This run uses the IHP SG13G2 PDK with a modified .lib file. The gates' delay, capacitance and power values were changed, so the results differ from those of the original IHP SG13G2. The other PDK files (.lef, .gds, wire RC) are unchanged.

`src/rtl/nfc_ask_tx_gen_pkg.sv`:
```
// Shared types and constants for the NFC ASK transmit generator.
package nfc_tx_pkg;

  // One ADC/DAC volt in Q.12 fixed point
  localparam int VOLT_SCALE = 4096;

  typedef enum logic [1:0] {
    IDLE,
    SOF,
    DATA,
    EOF
  } tx_state_t;

  // A queued data bit together with its end-of-frame marker
  typedef struct packed {
    logic last;
    logic dbit;
  } fifo_entry_t;

endpackage

```
`src/rtl/nfc_ask_tx_gen_if.sv`:
```
// Producer-side bit stream handshake for the NFC ASK transmit generator.
interface nfc_ask_tx_gen_if;

  logic in_bit;
  logic in_last;
  logic in_valid;
  logic in_ready;

  modport master (
    output in_bit,
    output in_last,
    output in_valid,
    input  in_ready
  );

  modport slave (
    input  in_bit,
    input  in_last,
    input  in_valid,
    output in_ready
  );

endinterface

```
`src/rtl/nfc_ask_tx_gen_fifo.sv`:
```
// Small synchronous bit FIFO with count-based full/empty and a flush input.
module nfc_tx_fifo
  import nfc_tx_pkg::*;
#(
  parameter int DEPTH = 8
) (
  input  logic        clk,
  input  logic        rst,
  input  logic        flush_i,
  input  logic        push_i,
  input  fifo_entry_t wdata_i,
  input  logic        pop_i,
  output fifo_entry_t rdata_o,
  output logic        empty_o,
  output logic        full_o
);

  localparam int AW = $clog2(DEPTH);
  localparam logic [AW:0] CNT_FULL = (AW+1)'(DEPTH);

  fifo_entry_t   mem_q [DEPTH];
  logic [AW-1:0] wrPtr_q;
  logic [AW-1:0] rdPtr_q;
  logic [AW:0]   count_q;
  logic          doPush;
  logic          doPop;

  assign full_o  = (count_q == CNT_FULL);
  assign empty_o = (count_q == '0);
  assign doPush  = push_i & ~full_o;
  assign doPop   = pop_i & ~empty_o;
  assign rdata_o = mem_q[rdPtr_q];

  // Storage array; contents need no reset because count gates every read
  always_ff @(posedge clk) begin
    if (doPush) begin
      mem_q[wrPtr_q] <= wdata_i;
    end
  end

  // Pointers and occupancy; a flush empties the queue like a reset
  always_ff @(posedge clk) begin
    if (rst || flush_i) begin
      wrPtr_q <= '0;
      rdPtr_q <= '0;
      count_q <= '0;
    end else begin
      if (doPush) begin
        wrPtr_q <= wrPtr_q + 1'b1;
      end
      if (doPop) begin
        rdPtr_q <= rdPtr_q + 1'b1;
      end
      case ({doPush, doPop})
        2'b10:   count_q <= count_q + 1'b1;
        2'b01:   count_q <= count_q - 1'b1;
        default: count_q <= count_q;
      endcase
    end
  end

endmodule

```
`src/rtl/nfc_ask_tx_gen.sv`:
```
// NFC ASK transmit generator: square carrier from a phase accumulator,
// amplitude keyed per bit (NRZ or Manchester) and framed SOF/DATA/EOF.
module nfc_ask_tx_gen
  import nfc_tx_pkg::*;
#(
  parameter int                 AMP_W       = 16,
  parameter int                 PHASE_W     = 24,
  parameter logic [PHASE_W-1:0] CARRIER_INC = PHASE_W'(24'h200000),
  parameter int                 BIT_CYCLES  = 64,
  parameter int                 AMP_HI      = 5 * VOLT_SCALE,
  parameter int                 AMP_LO      = 4 * VOLT_SCALE,
  parameter int                 FIFO_DEPTH  = 8
) (
  input  logic                    clk,
  input  logic                    rst,
  input  logic                    en_i,
  input  logic                    manchester_i,
  nfc_ask_tx_gen_if.slave         bus_if,
  output logic signed [AMP_W-1:0] v_tx_o,
  output logic                    tx_mod_o,
  output logic                    busy_o,
  output logic                    frame_done_o,
  output logic                    underrun_o
);

  if ((BIT_CYCLES % 2) != 0 || BIT_CYCLES < 4) begin : g_chk_bit_cycles
    $error("BIT_CYCLES must be even and at least 4");
  end
  if (FIFO_DEPTH < 2 || (FIFO_DEPTH & (FIFO_DEPTH - 1)) != 0) begin : g_chk_fifo_depth
    $error("FIFO_DEPTH must be a power of two");
  end
  if (AMP_HI < 0 || AMP_LO < 0 || AMP_HI >= 2**(AMP_W-1) || AMP_LO >= 2**(AMP_W-1)) begin : g_chk_amp
    $error("AMP_HI/AMP_LO must fit in the positive range of v_tx");
  end

  localparam int                       CNT_W    = $clog2(BIT_CYCLES);
  localparam logic [CNT_W-1:0]         LAST_CNT = CNT_W'(BIT_CYCLES - 1);
  localparam logic [CNT_W-1:0]         HALF_CNT = CNT_W'(BIT_CYCLES / 2);
  localparam logic signed [AMP_W-1:0]  AMP_HI_V = AMP_W'(AMP_HI);
  localparam logic signed [AMP_W-1:0]  AMP_LO_V = AMP_W'(AMP_LO);

  tx_state_t                state_q;
  logic [CNT_W-1:0]         bitCnt_q;
  fifo_entry_t              curBit_q;
  logic                     manch_q;
  logic                     frameDone_q;
  logic                     underrun_q;
  logic [PHASE_W-1:0]       phase_q;
  logic [PHASE_W-1:0]       phase_d;
  logic signed [AMP_W-1:0]  vTx_q;
  logic signed [AMP_W-1:0]  vTx_d;
  logic                     txMod_q;
  logic                     txMod_d;

  fifo_entry_t              fifoHead;
  fifo_entry_t              fifoWdata;
  logic                     fifoEmpty;
  logic                     fifoFull;
  logic                     fifoPush;
  logic                     fifoPop;
  logic                     fifoFlush;
  logic                     bitEnd;
  logic                     keyHi;
  logic signed [AMP_W-1:0]  ampSel;

  assign bus_if.in_ready = ~fifoFull;
  assign fifoPush        = bus_if.in_valid & ~fifoFull;
  assign fifoWdata       = {bus_if.in_last, bus_if.in_bit};
  assign bitEnd          = (bitCnt_q == LAST_CNT);
  assign fifoPop         = en_i && bitEnd &&
                           ((state_q == SOF) ||
                            (state_q == DATA && !curBit_q.last && !fifoEmpty));
  assign fifoFlush       = !en_i && (state_q != IDLE);

  assign v_tx_o       = vTx_q;
  assign tx_mod_o     = txMod_q;
  assign busy_o       = (state_q != IDLE);
  assign frame_done_o = frameDone_q;
  assign underrun_o   = underrun_q;

  nfc_tx_fifo #(
    .DEPTH (FIFO_DEPTH)
  ) u_fifo (
    .clk     (clk),
    .rst     (rst),
    .flush_i (fifoFlush),
    .push_i  (fifoPush),
    .wdata_i (fifoWdata),
    .pop_i   (fifoPop),
    .rdata_o (fifoHead),
    .empty_o (fifoEmpty),
    .full_o  (fifoFull)
  );

  // Amplitude keying for the current state; Manchester inverts the first half-bit
  always_comb begin
    keyHi = 1'b1;
    case (state_q)
      IDLE: keyHi = 1'b1;
      SOF:  keyHi = 1'b0;
      DATA: begin
        if (manch_q && (bitCnt_q < HALF_CNT)) begin
          keyHi = ~curBit_q.dbit;
        end else begin
          keyHi = curBit_q.dbit;
        end
      end
      EOF:  keyHi = 1'b1;
      default: keyHi = 1'b1;
    endcase
    ampSel = keyHi ? AMP_HI_V : AMP_LO_V;
  end

  // Carrier next state: phase advances while enabled, sign of phase picks +/-amp
  always_comb begin
    phase_d = '0;
    vTx_d   = '0;
    txMod_d = 1'b0;
    if (en_i) begin
      phase_d = phase_q + CARRIER_INC;
      vTx_d   = phase_q[PHASE_W-1] ? -ampSel : ampSel;
      txMod_d = ~keyHi;
    end
  end

  // Carrier phase and registered output stage
  always_ff @(posedge clk) begin
    if (rst) begin
      phase_q <= '0;
      vTx_q   <= '0;
      txMod_q <= 1'b0;
    end else begin
      phase_q <= phase_d;
      vTx_q   <= vTx_d;
      txMod_q <= txMod_d;
    end
  end

  // Frame sequencer: one bit period per SOF/DATA/EOF step, aborts when en drops
  always_ff @(posedge clk) begin
    if (rst) begin
      state_q     <= IDLE;
      bitCnt_q    <= '0;
      curBit_q    <= '0;
      manch_q     <= 1'b0;
      frameDone_q <= 1'b0;
      underrun_q  <= 1'b0;
    end else begin
      frameDone_q <= 1'b0;
      underrun_q  <= 1'b0;
      if (!en_i) begin
        state_q  <= IDLE;
        bitCnt_q <= '0;
      end else begin
        case (state_q)
          IDLE: begin
            if (!fifoEmpty) begin
              state_q  <= SOF;
              bitCnt_q <= '0;
              manch_q  <= manchester_i;
            end
          end
          SOF: begin
            if (bitEnd) begin
              state_q  <= DATA;
              bitCnt_q <= '0;
              curBit_q <= fifoHead;
            end else begin
              bitCnt_q <= bitCnt_q + 1'b1;
            end
          end
          DATA: begin
            if (bitEnd) begin
              bitCnt_q <= '0;
              if (curBit_q.last) begin
                state_q <= EOF;
              end else if (fifoEmpty) begin
                state_q    <= EOF;
                underrun_q <= 1'b1;
              end else begin
                curBit_q <= fifoHead;
              end
            end else begin
              bitCnt_q <= bitCnt_q + 1'b1;
            end
          end
          EOF: begin
            if (bitEnd) begin
              state_q     <= IDLE;
              bitCnt_q    <= '0;
              frameDone_q <= 1'b1;
            end else begin
              bitCnt_q <= bitCnt_q + 1'b1;
            end
          end
          default: begin
            state_q  <= IDLE;
            bitCnt_q <= '0;
          end
        endcase
      end
    end
  end

endmodule

```
`src/flat_wrapper.sv`:
```
// flat-port wrapper written by rule: the top's interface ports become plain ports
module nfc_ask_tx_gen_flat import nfc_tx_pkg::*;
#(
  parameter int                 AMP_W       = 16,
  parameter int                 PHASE_W     = 24,
  parameter logic [PHASE_W-1:0] CARRIER_INC = PHASE_W'(24'h200000),
  parameter int                 BIT_CYCLES  = 64,
  parameter int                 AMP_HI      = 5 * VOLT_SCALE,
  parameter int                 AMP_LO      = 4 * VOLT_SCALE,
  parameter int                 FIFO_DEPTH  = 8
)
  (clk, rst, en_i, manchester_i, v_tx_o, tx_mod_o, busy_o, frame_done_o, underrun_o, bus_if_in_bit, bus_if_in_last, bus_if_in_valid, bus_if_in_ready);
  nfc_ask_tx_gen_if bus_if_i ();
  input  logic clk;
  input  logic rst;
  input  logic en_i;
  input  logic manchester_i;
  output logic signed [AMP_W-1:0] v_tx_o;
  output logic tx_mod_o;
  output logic busy_o;
  output logic frame_done_o;
  output logic underrun_o;
  input wire logic [$bits(bus_if_i.in_bit)-1:0] bus_if_in_bit;
  input wire logic [$bits(bus_if_i.in_last)-1:0] bus_if_in_last;
  input wire logic [$bits(bus_if_i.in_valid)-1:0] bus_if_in_valid;
  output wire logic [$bits(bus_if_i.in_ready)-1:0] bus_if_in_ready;
  assign bus_if_i.in_bit = bus_if_in_bit;
  assign bus_if_i.in_last = bus_if_in_last;
  assign bus_if_i.in_valid = bus_if_in_valid;
  assign bus_if_in_ready = bus_if_i.in_ready;
  nfc_ask_tx_gen #(.AMP_W(AMP_W), .PHASE_W(PHASE_W), .CARRIER_INC(CARRIER_INC), .BIT_CYCLES(BIT_CYCLES), .AMP_HI(AMP_HI), .AMP_LO(AMP_LO), .FIFO_DEPTH(FIFO_DEPTH)) u_core (.clk(clk), .rst(rst), .en_i(en_i), .manchester_i(manchester_i), .bus_if(bus_if_i), .v_tx_o(v_tx_o), .tx_mod_o(tx_mod_o), .busy_o(busy_o), .frame_done_o(frame_done_o), .underrun_o(underrun_o));
endmodule
```
`config.mk`:
```
export PLATFORM = ihp-sg13g2
export DESIGN_NAME = nfc_ask_tx_gen_flat
export DESIGN_NICKNAME = d
export VERILOG_FILES = /design/src/rtl/nfc_ask_tx_gen_pkg.sv /design/src/rtl/nfc_ask_tx_gen_if.sv /design/src/rtl/nfc_ask_tx_gen_fifo.sv /design/src/rtl/nfc_ask_tx_gen.sv /design/src/flat_wrapper.sv
export SDC_FILE = /design/constraint.sdc
export NUM_CORES = 1
export LEC_CHECK = 0
export BUFFER_PORTS_ARGS = -buffer_cell sg13g2_buf_2
export CORE_MARGIN = 20
export CORE_UTILIZATION = 62
export DETAILED_ROUTE_END_ITERATION = 6
export GPL_ROUTABILITY_DRIVEN = 0
export GPL_TIMING_DRIVEN = 0
export LIB_FILES = /design/modified/sg13g2_stdcell_typ_1p20V_25C.lib
export PLACE_DENSITY = 0.87
export RECOVER_POWER = 100
export SYNTH_ARGS = -nofsm -noshare
export SYNTH_HDL_FRONTEND = slang
export SYNTH_SLANG_ARGS = --single-unit
```
`constraint.sdc`:
```
create_clock -name clk -period 1.7 [get_ports clk]
set_input_delay 0.17 -clock clk [delete_from_list [all_inputs] [get_ports clk]]
set_output_delay 0.17 -clock clk [all_outputs]
set_load 0.02 [all_outputs]
```
`ihp-sg13g2_excerpts/config.mk`:
```
# Some lines of ihp-sg13g2/config.mk
# The design's config.mk overrides what is set with ?=.
export DONT_USE_CELLS += \
sg13g2_lgcp_1 \
sg13g2_sighold \
sg13g2_slgcp_1 \
sg13g2_dfrbp_2
export IO_PLACER_V ?= Metal2
export IO_PLACER_H ?= Metal3
export MIN_ROUTING_LAYER    ?= Metal2
export MAX_ROUTING_LAYER    ?= Metal5
```
`ihp-sg13g2_excerpts/tech.lef`:
```
# Some lines of ihp-sg13g2/lef/sg13g2_tech.lef
LAYER Metal1
  TYPE ROUTING ;
  DIRECTION HORIZONTAL ;
  PITCH 0.42 ;
  WIDTH 0.16 ;
END Metal1
LAYER Metal2
  TYPE ROUTING ;
  DIRECTION VERTICAL ;
  PITCH 0.48 ;
  WIDTH 0.20 ;
END Metal2
LAYER Metal3
  TYPE ROUTING ;
  DIRECTION HORIZONTAL ;
  PITCH 0.42 ;
  WIDTH 0.20 ;
END Metal3
LAYER Metal4
  TYPE ROUTING ;
  DIRECTION VERTICAL ;
  PITCH 0.48 ;
  WIDTH 0.20 ;
END Metal4
LAYER Metal5
  TYPE ROUTING ;
  DIRECTION HORIZONTAL ;
  PITCH 0.42 ;
  WIDTH 0.20 ;
END Metal5
# Some lines of ihp-sg13g2/lef/sg13g2_stdcell.lef
SITE CoreSite
  CLASS CORE ;
  SIZE 0.48 BY 3.78 ;
END CoreSite
```
`ihp-sg13g2_excerpts/setRC.tcl`:
```
# Some lines of ihp-sg13g2/setRC.tcl
# Resistance in kohm and capacitance in pF, per um of wire. Final timing uses extracted values instead.
set_layer_rc -layer Metal2 -resistance 2.53519E-03 -capacitance 1.69121E-04
set_layer_rc -layer Metal3 -resistance 1.54329E-03 -capacitance 1.82832E-04
set_layer_rc -layer Metal4 -resistance 6.31424E-04 -capacitance 1.66454E-04
set_layer_rc -layer Metal5 -resistance 6.84051E-04 -capacitance 8.57431E-05
set_wire_rc -signal -resistance 2.07259E-03 -capacitance 1.73072E-04
set_wire_rc -clock -resistance 2.48603E-03 -capacitance 1.44812E-04
```
`ihp-sg13g2_excerpts/modified/cells.lib`:
```
/* modified .lib: these are not the original PDK's values */
/* Excerpt of the modified library that the flow read. It holds, for a selection of cell families,
   the type with the most instances after synthesis (run 1). It also covers part of the worst setup
   path after synthesis (run 1). Some of that path's arcs have their delay table, with only the
   index points near the path's slews and loads. Of an arc's conditions, only those that set its
   delay on the path are kept. Further tables are examples, with their first few index points only.
   Everything else is left out. */
/* /design/modified/sg13g2_stdcell_typ_1p20V_25C.lib (modified) */
library (sg13g2_stdcell_typ_1p20V_25C) {
  delay_model : table_lookup;
  capacitive_load_unit (1,pf);
  leakage_power_unit : "1pW";
  time_unit : "1ns";
  voltage_unit : "1V";
  nom_voltage : 1.2;
  power_lut_template (POWER_7x7ds1) {
    variable_1 : input_transition_time;
    variable_2 : total_output_net_capacitance;
  }
  lu_table_template (TIMING_DELAY_7x7ds1) {
    variable_1 : input_net_transition;
    variable_2 : total_output_net_capacitance;
  }
  power_lut_template (passive_POWER_7x1ds1) {
    variable_1 : input_transition_time;
  }
  cell (sg13g2_a21oi_1) {
    area : 9.072;
    cell_leakage_power : 130.504;
    pin (Y) {
      direction : "output";
      function : "!((A1*A2)+B1)";
      timing () {
        related_pin : "A1";
        timing_sense : negative_unate;
        timing_type : combinational;
        cell_rise (TIMING_DELAY_7x7ds1) {
          index_1 ("0.0186, 0.0966, 0.174");
          index_2 ("0.001, 0.0234");
          values ( \
            "0.0403428, 0.153685", \
            "0.0624771, 0.181599", \
            "0.0745935, 0.205069" \
          );
        }
      }
    }
    pin (A1) {
      direction : "input";
      capacitance : 0.00235086;
    }
    pin (A2) {
      direction : "input";
      capacitance : 0.0023786;
    }
    pin (B1) {
      direction : "input";
      capacitance : 0.00224507;
    }
  }
  cell (sg13g2_and2_1) {
    area : 9.072;
    cell_leakage_power : 222.928;
    pin (X) {
      direction : "output";
      function : "(A*B)";
    }
    pin (A) {
      direction : "input";
      capacitance : 0.0022883;
    }
    pin (B) {
      direction : "input";
      capacitance : 0.00228251;
    }
  }
  cell (sg13g2_and4_1) {
    area : 14.5152;
    pin (X) {
      direction : "output";
      function : "(A*B*C*D)";
      timing () {
        related_pin : "D";
        timing_sense : positive_unate;
        timing_type : combinational;
        cell_rise (TIMING_DELAY_7x7ds1) {
          index_1 ("0.0186, 0.0966");
          index_2 ("0.001, 0.0234");
          values ( \
            "0.128495, 0.204714", \
            "0.154209, 0.23078" \
          );
        }
      }
    }
    pin (A) {
      direction : "input";
      capacitance : 0.00213279;
    }
    pin (B) {
      direction : "input";
      capacitance : 0.00224621;
    }
    pin (C) {
      direction : "input";
      capacitance : 0.00224207;
    }
    pin (D) {
      direction : "input";
      capacitance : 0.00224924;
    }
  }
  cell (sg13g2_buf_1) {
    area : 7.2576;
    cell_leakage_power : 175.404;
    pin (X) {
      direction : "output";
      function : "A";
    }
    pin (A) {
      direction : "input";
      capacitance : 0.00196915;
    }
  }
  cell (sg13g2_buf_4) {
    area : 14.5152;
    pin (X) {
      direction : "output";
      function : "A";
      timing () {
        related_pin : "A";
        timing_sense : positive_unate;
        timing_type : combinational;
        cell_fall (TIMING_DELAY_7x7ds1) {
          index_1 ("0.0186, 0.0966");
          index_2 ("0.001, 0.0936");
          values ( \
            "0.0355934, 0.0721882", \
            "0.0569117, 0.0940813" \
          );
        }
      }
    }
    pin (A) {
      direction : "input";
      capacitance : 0.00322087;
    }
  }
  cell (sg13g2_dfrbpq_1) {
    area : 48.9888;
    cell_leakage_power : 673.881;
    pin (Q) {
      direction : "output";
      function : "IQ";
      timing () {
        related_pin : "CLK";
        timing_sense : non_unate;
        timing_type : rising_edge;
        cell_rise (TIMING_DELAY_7x7ds1) {
          index_1 ("0.0186, 0.0966, 0.174");
          index_2 ("0.001, 0.0234, 0.039");
          values ( \
            "0.101603, 0.144011, 0.172167", \
            "0.126024, 0.168806, 0.197037", \
            "0.142709, 0.185413, 0.213636" \
          );
        }
      }
    }
    pin (CLK) {
      direction : "input";
      capacitance : 0.00268659;
      internal_power () {
        rise_power (passive_POWER_7x1ds1) {
          index_1 ("0.0186, 0.0966");
          values ( \
            "0.0058548, 0.00565007" \
          );
        }
      }
    }
    pin (D) {
      direction : "input";
      capacitance : 0.00137703;
    }
    pin (RESET_B) {
      direction : "input";
      capacitance : 0.00493406;
    }
    ff (IQ,IQN) {
      clear : "RESET_B'";
      clocked_on : "CLK";
      next_state : "D";
    }
  }
  cell (sg13g2_inv_1) {
    area : 5.4432;
    cell_leakage_power : 75.6038;
    pin (Y) {
      direction : "output";
      function : "!(A)";
      timing () {
        related_pin : "A";
        timing_sense : negative_unate;
        timing_type : combinational;
        cell_rise (TIMING_DELAY_7x7ds1) {
          index_1 ("0.0186, 0.0966, 0.174");
          index_2 ("0.001, 0.0234");
          values ( \
            "0.0158348, 0.0653706", \
            "0.0306717, 0.0980818", \
            "0.0380837, 0.123993" \
          );
        }
      }
    }
    pin (A) {
      direction : "input";
      capacitance : 0.0025807;
    }
  }
  cell (sg13g2_mux2_1) {
    area : 18.144;
    cell_leakage_power : 295.607;
    pin (X) {
      direction : "output";
      function : "(!S*A0)+(S*A1)";
      timing () {
        related_pin : "S";
        timing_sense : negative_unate;
        timing_type : combinational;
        when : "(A0 * !A1)";
        cell_rise (TIMING_DELAY_7x7ds1) {
          index_1 ("0.0186, 0.0966, 0.174");
          index_2 ("0.001, 0.0234");
          values ( \
            "0.116718, 0.186652", \
            "0.150352, 0.220391", \
            "0.171269, 0.241282" \
          );
        }
      }
      internal_power () {
        related_pin : "S";
        rise_power (POWER_7x7ds1) {
          index_1 ("0.0186, 0.0966, 0.174");
          index_2 ("0.001, 0.0234, 0.039");
          values ( \
            "0.00680758, 0.00709303, 0.00711365", \
            "0.00673907, 0.00701005, 0.00705385", \
            "0.00671567, 0.00693355, 0.00697975" \
          );
        }
      }
    }
    pin (A0) {
      direction : "input";
      capacitance : 0.00308641;
    }
    pin (A1) {
      direction : "input";
      capacitance : 0.00320192;
    }
    pin (S) {
      direction : "input";
      capacitance : 0.00560584;
    }
  }
  cell (sg13g2_nand2_1) {
    area : 7.2576;
    cell_leakage_power : 80.4331;
    pin (Y) {
      direction : "output";
      function : "!(A*B)";
    }
    pin (A) {
      direction : "input";
      capacitance : 0.00225103;
    }
    pin (B) {
      direction : "input";
      capacitance : 0.00232293;
    }
  }
  cell (sg13g2_nand4_1) {
    area : 10.8864;
    pin (Y) {
      direction : "output";
      function : "!(A*B*C*D)";
      timing () {
        related_pin : "D";
        timing_sense : negative_unate;
        timing_type : combinational;
        cell_fall (TIMING_DELAY_7x7ds1) {
          index_1 ("0.0186, 0.0966");
          index_2 ("0.001, 0.0234, 0.039");
          values ( \
            "0.0638764, 0.200885, 0.295248", \
            "0.0837714, 0.223288, 0.317929" \
          );
        }
      }
    }
    pin (A) {
      direction : "input";
      capacitance : 0.0022394;
    }
    pin (B) {
      direction : "input";
      capacitance : 0.00234807;
    }
    pin (C) {
      direction : "input";
      capacitance : 0.00236267;
    }
    pin (D) {
      direction : "input";
      capacitance : 0.00233949;
    }
  }
  cell (sg13g2_nor2_1) {
    area : 7.2576;
    cell_leakage_power : 69.6557;
    pin (Y) {
      direction : "output";
      function : "!(A+B)";
      timing () {
        related_pin : "A";
        timing_sense : negative_unate;
        timing_type : combinational;
        cell_rise (TIMING_DELAY_7x7ds1) {
          index_1 ("0.0186, 0.0966, 0.174");
          index_2 ("0.001, 0.0234");
          values ( \
            "0.0360752, 0.148709", \
            "0.0564251, 0.175474", \
            "0.0674825, 0.198829" \
          );
        }
      }
      internal_power () {
        related_pin : "B";
        rise_power (POWER_7x7ds1) {
          index_1 ("0.0186, 0.0966");
          index_2 ("0.001, 0.0234");
          values ( \
            "0.00120234, 0.00142722", \
            "0.00115744, 0.00129088" \
          );
        }
      }
    }
    pin (A) {
      direction : "input";
      capacitance : 0.00328393;
    }
    pin (B) {
      direction : "input";
      capacitance : 0.00315258;
    }
  }
  cell (sg13g2_o21ai_1) {
    area : 9.072;
    cell_leakage_power : 208.956;
    pin (Y) {
      direction : "output";
      function : "!((A1+A2)*B1)";
      timing () {
        related_pin : "A1";
        timing_sense : negative_unate;
        timing_type : combinational;
        cell_rise (TIMING_DELAY_7x7ds1) {
          index_1 ("0.0186, 0.0966");
          index_2 ("0.001, 0.0234");
          values ( \
            "0.046789, 0.156539", \
            "0.0667438, 0.179222" \
          );
        }
      }
    }
    pin (A1) {
      direction : "input";
      capacitance : 0.00384357;
    }
    pin (A2) {
      direction : "input";
      capacitance : 0.00380828;
    }
    pin (B1) {
      direction : "input";
      capacitance : 0.00365898;
    }
  }
  cell (sg13g2_or4_1) {
    area : 14.5152;
    cell_leakage_power : 167.547;
    pin (X) {
      direction : "output";
      function : "(A+B+C+D)";
      timing () {
        related_pin : "A";
        timing_sense : positive_unate;
        timing_type : combinational;
        cell_rise (TIMING_DELAY_7x7ds1) {
          index_1 ("0.0186, 0.0966");
          index_2 ("0.001, 0.0234, 0.039");
          values ( \
            "0.036477, 0.0740831, 0.097943", \
            "0.0597402, 0.0972637, 0.121132" \
          );
        }
      }
    }
    pin (A) {
      direction : "input";
      capacitance : 0.00258785;
    }
    pin (B) {
      direction : "input";
      capacitance : 0.00249715;
    }
    pin (C) {
      direction : "input";
      capacitance : 0.00246439;
    }
    pin (D) {
      direction : "input";
      capacitance : 0.00238229;
    }
  }
  cell (sg13g2_tiehi) {
    area : 7.2576;
    cell_leakage_power : 49.3562;
    pin (L_HI) {
      direction : "output";
      function : "1";
    }
  }
  cell (sg13g2_xnor2_1) {
    area : 14.5152;
    cell_leakage_power : 165.552;
    pin (Y) {
      direction : "output";
      function : "!(A^B)";
      timing () {
        related_pin : "A";
        timing_sense : non_unate;
        timing_type : combinational;
        cell_rise (TIMING_DELAY_7x7ds1) {
          index_1 ("0.0186, 0.0966, 0.174");
          index_2 ("0.001, 0.0234, 0.039");
          values ( \
            "0.0543961, 0.186415, 0.276347", \
            "0.0819378, 0.218583, 0.308879", \
            "0.0990472, 0.246367, 0.337443" \
          );
        }
      }
    }
    pin (A) {
      direction : "input";
      capacitance : 0.00505961;
    }
    pin (B) {
      direction : "input";
      capacitance : 0.00457948;
    }
  }
}
```
Results with the modified .lib:
Cells and area after synthesis (run 1), for the excerpt's cell types
Instances and area: dfrbpq_1 (count 50, area 2449.4 µm²); nor2_1 (count 25, area 181.4 µm²); mux2_1 (count 23, area 417.3 µm²); buf_1 (count 20, area 145.2 µm²); a21oi_1 (count 14, area 127.0 µm²); nand2_1 (count 14, area 101.6 µm²); inv_1 (count 10, area 54.4 µm²); o21ai_1 (count 9, area 81.6 µm²); xnor2_1 (count 8, area 116.1 µm²); nand4_1 (count 8, area 87.1 µm²); and2_1 (count 6, area 54.4 µm²); and4_1 (count 2, area 29.0 µm²); buf_4 (count 1, area 14.5 µm²); or4_1 (count 1, area 14.5 µm²); tiehi (count 1, area 7.3 µm²); other types (16) (count 46, area 593.2 µm²); total (count 238, area 4474.2 µm²).

Worst setup path after synthesis (run 1), arc by arc
Ideal clock, no wire load.

Kind: reg2reg. Launch clock arrival: 0.0000 ns.

Arc by arc: dfrbpq_1 (pins CLK->Q, edge in and out rise->rise, slew at the input 0.0000 ns, fanout 6, load 0.0151 pF, arc delay 0.1224 ns, arrival at the output 0.1224 ns); and3_2 (pins B->X, edge in and out rise->rise, slew at the input 0.0463 ns, fanout 5, load 0.0128 pF, arc delay 0.1431 ns, arrival at the output 0.2656 ns); and4_1 (pins D->X, edge in and out rise->rise, slew at the input 0.0487 ns, fanout 4, load 0.0097 pF, arc delay 0.1679 ns, arrival at the output 0.4335 ns); nand4_1 (pins D->Y, edge in and out rise->fall, slew at the input 0.0592 ns, fanout 1, load 0.0031 pF, arc delay 0.0871 ns, arrival at the output 0.5206 ns); buf_4 (pins A->X, edge in and out fall->fall, slew at the input 0.0604 ns, fanout 6, load 0.0285 pF, arc delay 0.0580 ns, arrival at the output 0.5786 ns); mux2_1 (pins S->X, edge in and out fall->rise, slew at the input 0.0214 ns, fanout 1, load 0.0057 pF, arc delay 0.1325 ns, arrival at the output 0.7110 ns); mux2_1 (pins S->X, edge in and out rise->fall, slew at the input 0.0424 ns, fanout 1, load 0.0014 pF, arc delay 0.1514 ns, arrival at the output 0.8625 ns).

Data arrival time: 0.8625 ns. Required time: 1.6209 ns. Setup slack: 0.7584 ns.

Results with the modified .lib:
==> reports/metrics.cfg, run 1 <==
[hold_path]
whs_path_depth = 2
hp-class = in2reg
holdPathEnd = u_core.curBit_q[1]
hold_path_startpoint = rst

[yosys]
yosys_warnings = 1
yosysMostFrequentCell = dfrbpq_1
ys_seq_elements = 50
synthFlopType = dfrbpq_1
synth_top_area_share = 0.547
synthesis.area_um2 = 4470
ys_top_cells_by_count = 50 x dfrbpq_1, 25 x nor2_1, 23 x mux2_1
synthCells = 238
ys_seq_area_frac = 0.547
synth.distinct_cells = 31
synth.area.top_cells = dfrbpq_1 55%, mux2_1 9.3%, nor2_1 4.1%
avgSynthCellArea_um2 = 18.8
synth_top_area_cell = dfrbpq_1

[pwr]
p_leak_nw = 121
vdd_drop_max_uv = 3880
p_per_area_nw_per_um2 = 299

[setup_path]
regToRegSetupSlack_ps = 570
cp_cell_sequence = buf_1 > buf_1 > nor3_1 > a21oi_1 > nand2_1 > nor3_1 > mux2_1
start_kind = flop
path_class = reg2reg
worst-path-buf-inv = 2
slowest_stage = a21oi_1
slowest_delay_ps = 230
arrival_ps = 1170
r2r_cells = 7
cp_max_fo = 8
crit_required_ps = 1740
timing.rr.start = u_core.u_fifo.count_q[0]
cp_top_family = simple AND/OR/NAND/NOR gates
cp-end-kind = flop
reg2reg_to = u_core.u_fifo.mem_q[1][0]

[clock_network]
clk_pin_slew_ps = 30
cts_root_buffer = buf_4
cts_tree = done
cts.hold.buffers_added = 0
cts.sinks = 50
h-tree-depth = 3
clock_path_buffers = 2
cts_resized = 0
clock_latency_ps = 120
cts_buffers = 9
cts_setup_buffers = 0

[route]
wl_metal2_mm = 3.50
top_layer_used = Metal4
finalWirelength_mm = 6.59
wire_per_inst_um = 20.0
dr_total_vias = 1739
first_iter_violations = 65
ant_nets = 0
wl_metal3_mm = 3.01
drc_errors = 0
avgViaCountPerCell = 5.27
drt_first_pass_iters = 4
dr_wl_metal4_um = 80

[die]
die_y_um = 125
io_pins = 28
taps = 0
start_util = 0.667
core_um2 = 6710
die_area_um2 = 15600
rows = 21
die_w_um = 125

[cells_and_area]
regArea_um2 = 2450
design_area_um2 = 5190
drive_above_1_share = 0.0333
final_cells = 330
nNetsFinal = 333
multi_input_area_um2 = 1780
area.growth.synth_to_final_pct = 15.9
fillers = 300
diodes = 0

[timing]
finalHoldViolations = 0
setup_violations = 0
fin_tns_setup_ps = 0
fmax_mhz = 888
grt_setup_unrepaired = false
fin_worst_skew_ps = 2.60
slew_viol_final = 0
tightest_slew_ps = 272
finalCritPeriodShare = 0.663
post-route-min-period_ps = 1130
drv_fanout = 0
slew_headroom = 0.892

[placed_design]
place_area_um2 = 5060
dpl.hpwl_mm = 5.16
port_buffers = 13
dpl.cell_count = 315

[global_routing]
antenna_found_initial = 0
grt_max_degree = 9
grt_overflow_total = 0
grt_pass1_vias = 1821
grt_pass1_wl_mm = 10.8
grt_use_total = 0.0613

[run_status]
status = completed

[job]
maxCapViolCount = 0

==> layer usage <==
metal	global-route usage	vias up
Metal5	0	-
Metal4	0	0
Metal3	0.100	24
Metal2	0.151	742
Metal1	-	973
==> worst register-to-register path: stages (launching register included) <==
cell and delay, ps:
dfrbpq_1 110, buf_1 40, buf_1 90, nor3_1 80
a21oi_1 230, nand2_1 100, nor3_1 190, mux2_1 210
==> registers in the layout, indices dropped and copies added, names as in the netlist, named ones only <==
| signal | cells |
|---|---|
| u_core.u_fifo.wrPtr_q | 3 |
| u_core.u_fifo.count_q | 4 |
| u_core.frame_done_o | 1 |
| u_core.v_tx_o | 4 |
| u_core.bitCnt_q | 6 |
| u_core.manch_q | 1 |
| u_core.curBit_q | 2 |
| u_core.underrun_o | 1 |
| u_core.tx_mod_o | 1 |
| u_core.u_fifo.rdPtr_q | 3 |
| u_core.phase_q | 3 |
| u_core.state_q | 2 |
| u_core.u_fifo.mem_q | 16 |
==> power breakdown <==
| group | internal, mW | switching [mW] |
|---|---|---|
| registers | 0.914 | 0.0383 |
| logic | 0.0818 | 0.111 |
| clock network | 0.163 | 0.245 |
==> area by class of cell <==
type,count,area share
multi-input combinational,154,0.344
inverter,10,0.0105
clock buffer,9,0.0252
sequential,50,0.472
clock inverter,6,0.00630
timing repair buffer,17,0.0245
buffer,22,0.0308
tie,62,0.0867
==> cell families (layout without fill, tap and decap cells) <==
| group | count (synthesis) | in the layout | synth area share |
|---|---|---|---|
| AND/OR/NAND/NOR | 87 | 87 | 0.173 |
| flip-flops | 50 | 50 | 0.547 |
| buffers and inverters | 32 | 64 | 0.0499 |
| AO/OA/AOI/OAI | 28 | 28 | 0.0604 |
| multiplexers | 27 | 27 | 0.127 |
| XOR/XNOR | 12 | 12 | 0.0389 |
| other | 2 | 62 | 0.00324 |
==> worst max-delay path by stage <==
stage	from	endpoint	slack (ps)	depth (start not counted)
after global routing	u_core.u_fifo.count_q[0]	u_core.u_fifo.mem_q[1][0]	480	7
after floorplan	u_core.bitCnt_q[1]	u_core.u_fifo.count_q[2]	760	6
after CTS	u_core.u_fifo.count_q[0]	u_core.u_fifo.mem_q[1][0]	560	7
after detailed placement	u_core.u_fifo.count_q[0]	u_core.u_fifo.mem_q[1][0]	570	7
after global placement	u_core.u_fifo.count_q[1]	u_core.u_fifo.mem_q[1][0]	700	5
final	u_core.u_fifo.count_q[0]	u_core.u_fifo.mem_q[1][0]	570	7
==> placed cells by master (no fill, tap or decap), drive strengths merged, types with 3 or more instances in the layout <==
cell type / synthesis / routed
dfrbpq: 50 / 50
tiehi: 1 / 50
buf: 22 / 48
nor2: 26 / 26
mux2: 23 / 23
inv: 10 / 16
nand2: 14 / 14
a21oi: 14 / 14
tielo: 1 / 12
o21ai: 9 / 9
nand4: 8 / 8
xnor2: 8 / 8
nand3: 7 / 7
nor3: 6 / 6
nand2b: 6 / 6
and2: 6 / 6
nor4: 4 / 4
xor2: 4 / 4
mux4: 4 / 4
nor2b: 3 / 3
==> stage by stage <==
| step | power, mW | setup slack [ps] | hold WS (ps) | utilization |
|---|---|---|---|---|
| after detailed placement | 1.15 | 566 | 177 | 0.754 |
| after global placement | 1.14 | 697 | 175 | 0.750 |
| after global routing | 1.63 | 484 | 165 | 0.774 |
| final | 1.55 | 574 | 166 | 0.774 |
| after floorplan | 1.10 | 758 | 166 | - |
| after CTS | 1.56 | 563 | 142 | 0.778 |
Power figures use the tool's default switching activity.
==> run 2, diff against run 1 <==
--- a/config.mk
+++ b/config.mk
@@ -7,12 +7,12 @@
 export LEC_CHECK = 0
 export BUFFER_PORTS_ARGS = -buffer_cell sg13g2_buf_2
 export CORE_MARGIN = 20
-export CORE_UTILIZATION = 62
+export CORE_UTILIZATION = 58
 export DETAILED_ROUTE_END_ITERATION = 6
 export GPL_ROUTABILITY_DRIVEN = 0
 export GPL_TIMING_DRIVEN = 0
 export LIB_FILES = /design/modified/sg13g2_stdcell_typ_1p20V_25C.lib
-export PLACE_DENSITY = 0.87
+export PLACE_DENSITY = 0.82
 export RECOVER_POWER = 100
 export SYNTH_ARGS = -nofsm -noshare
 export SYNTH_HDL_FRONTEND = slang
==> constraint.sdc (replaced) <==
create_clock -name clk -period 1.15 [get_ports clk]
set_input_delay 0.115 -clock clk [delete_from_list [all_inputs] [get_ports clk]]
set_output_delay 0.115 -clock clk [all_outputs]
set_load 0.02 [all_outputs]
Results with the modified .lib:
==> run 2 against run 1 <==
Against the previous run: clock skew is essentially flat; power grew 48%; global-route usage shrank 0.15 points; sequential share of layout area shrank 0.18 points; core utilization shrank 5.7 points; cell count is the same; combinational power grew 48%; register-to-register slack lost 490 ps; sequential power grew 48%; final area grew 0.38%; maximum frequency grew 5.9%; wire length grew 1.7%; highest routed layer is now Metal5.
==> reports/metrics.cfg, run 2 (synthesis gave the netlist of run 1 again) <==
[setup_path]
crit_required_ps = 1190
path_class = reg2reg
arrival_ps = 1110
cp-end-kind = flop
cp_max_fo = 6
start_kind = flop

[placed_design]
port_buffers = 13
dpl.hpwl_mm = 5.25

[cells_and_area]
fillers = 348
drive_above_1_share = 0.0424
diodes = 0
regMostFlops = u_core.u_fifo.mem_q
layout_common_cells = 50 x dfrbpq_1, 50 x tiehi, 36 x buf_1
area.growth.synth_to_final_pct = 16.4
nNetsFinal = 333
top_regs = u_core.u_fifo.mem_q x16, u_core.bitCnt_q x6
largest_reg_flops = 16

[pwr]
p_leak_nw = 148
power_mw = 2.30
vdd_drop_max_uv = 2770
p_per_area_nw_per_um2 = 442

[clock_network]
h-tree-depth = 3
clock_latency_ps = 120
cts_buffers = 9
cts_tree = done
clock_path_buffers = 2
cts_root_buffer = buf_4
cts.hold.buffers_added = 0
clk_pin_slew_ps = 30
cts.sinks = 50

[route]
dr_wl_metal4_um = 70
finalWirelength_mm = 6.70
wl_metal2_mm = 3.77
avgViaCountPerCell = 5.25
ant_nets = 0
top_layer_used = Metal5
drc_errors = 0
wl_metal3_mm = 2.85
drt_first_pass_iters = 4
dr_total_vias = 1731
wire_per_inst_um = 20.3
first_iter_violations = 97

[global_routing]
antenna_found_initial = 0
grt_max_degree = 9
grt_pass1_wl_mm = 10.7
grt_overflow_total = 0
grt_pass1_vias = 1760
grt_use_total = 0.0597

[die]
start_util = 0.616
die_area_um2 = 16300
io_pins = 28
core_um2 = 7260
die_y_um = 128
taps = 0
rows = 22
die_w_um = 128

[timing]
tightest_slew_ps = 290
setup_violations = 0
fin_tns_setup_ps = 0
finalCritPeriodShare = 0.925
finalHoldViolations = 0
slew_viol_final = 0
slew_headroom = 0.884
fmax_mhz = 940
grt_setup_unrepaired = false
drv_fanout = 0
post-route-min-period_ps = 1060
fin_worst_skew_ps = 2.27

[run_status]
status = completed

[hold_path]
hp-class = in2reg

[job]
maxCapViolCount = 0

==> run 2: final timing paths <==
path / start / endpoint / slack [ps] / depth (start not counted)
hold reg to reg: u_core.phase_q[21] / u_core.phase_q[21] / 180 / 1
hold / removal: rst / u_core.curBit_q[0] / 110 / 2
setup / recovery: u_core.bitCnt_q[1] / u_core.u_fifo.count_q[2] / 90 / 6
setup reg to reg: u_core.bitCnt_q[1] / u_core.u_fifo.count_q[2] / 90 / 6
==> run 2: critical path, cell delays in order (launching register included) <==
cell and delay, ps:
dfrbpq_1 150, and3_1 160, and4_1 200, nand4_1 100, buf_4 60, mux2_1 140, mux2_1 170
==> run 2: metrics by stage <==
stage               setup WS [ps]  cell area [um^2]  hold slack, ps   util  std cells
floorplan                     208              4910             153      -        298
global placement              146              5030             173  0.692        311
detailed placement           21.7              5060             176  0.696        315
CTS                          15.7              5220            82.8  0.719        330
global route                 22.8              5210             121  0.717        330
finish                       86.4              5210             111  0.717        330
==> run 2: area by class of cell <==
class,count,area [um^2],share of cell area
Tie cell,62,450,0.0864
Inverter,10,54.4,0.0105
Sequential cell,50,2450,0.470
Multi-Input combinational cell,154,1800,0.345
Timing Repair Buffer,17,127,0.0244
Buffer,22,167,0.0321
Clock inverter,6,32.7,0.00627
Clock buffer,9,131,0.0251
==> run 2: layer usage <==
metal   vias to the layer above  track usage
Metal5                        -            0
Metal4                        2            0
Metal3                       24       0.0905
Metal2                      735        0.156
Metal1                      970            -
==> run 2: what timing repair did <==
action | in CTS | in global routing
resized for setup | 0 | 2
setup buffers | 0 | 0
setup endpoints to repair | 0 | 4
==> run 2: report_power, final <==
| group | internal (mW) | switching [mW] |
|---|---|---|
| clock | 0.241 | 0.368 |
| combinational | 0.121 | 0.164 |
| sequential | 1.35 | 0.0584 |
| total | 1.71 | 0.591 |
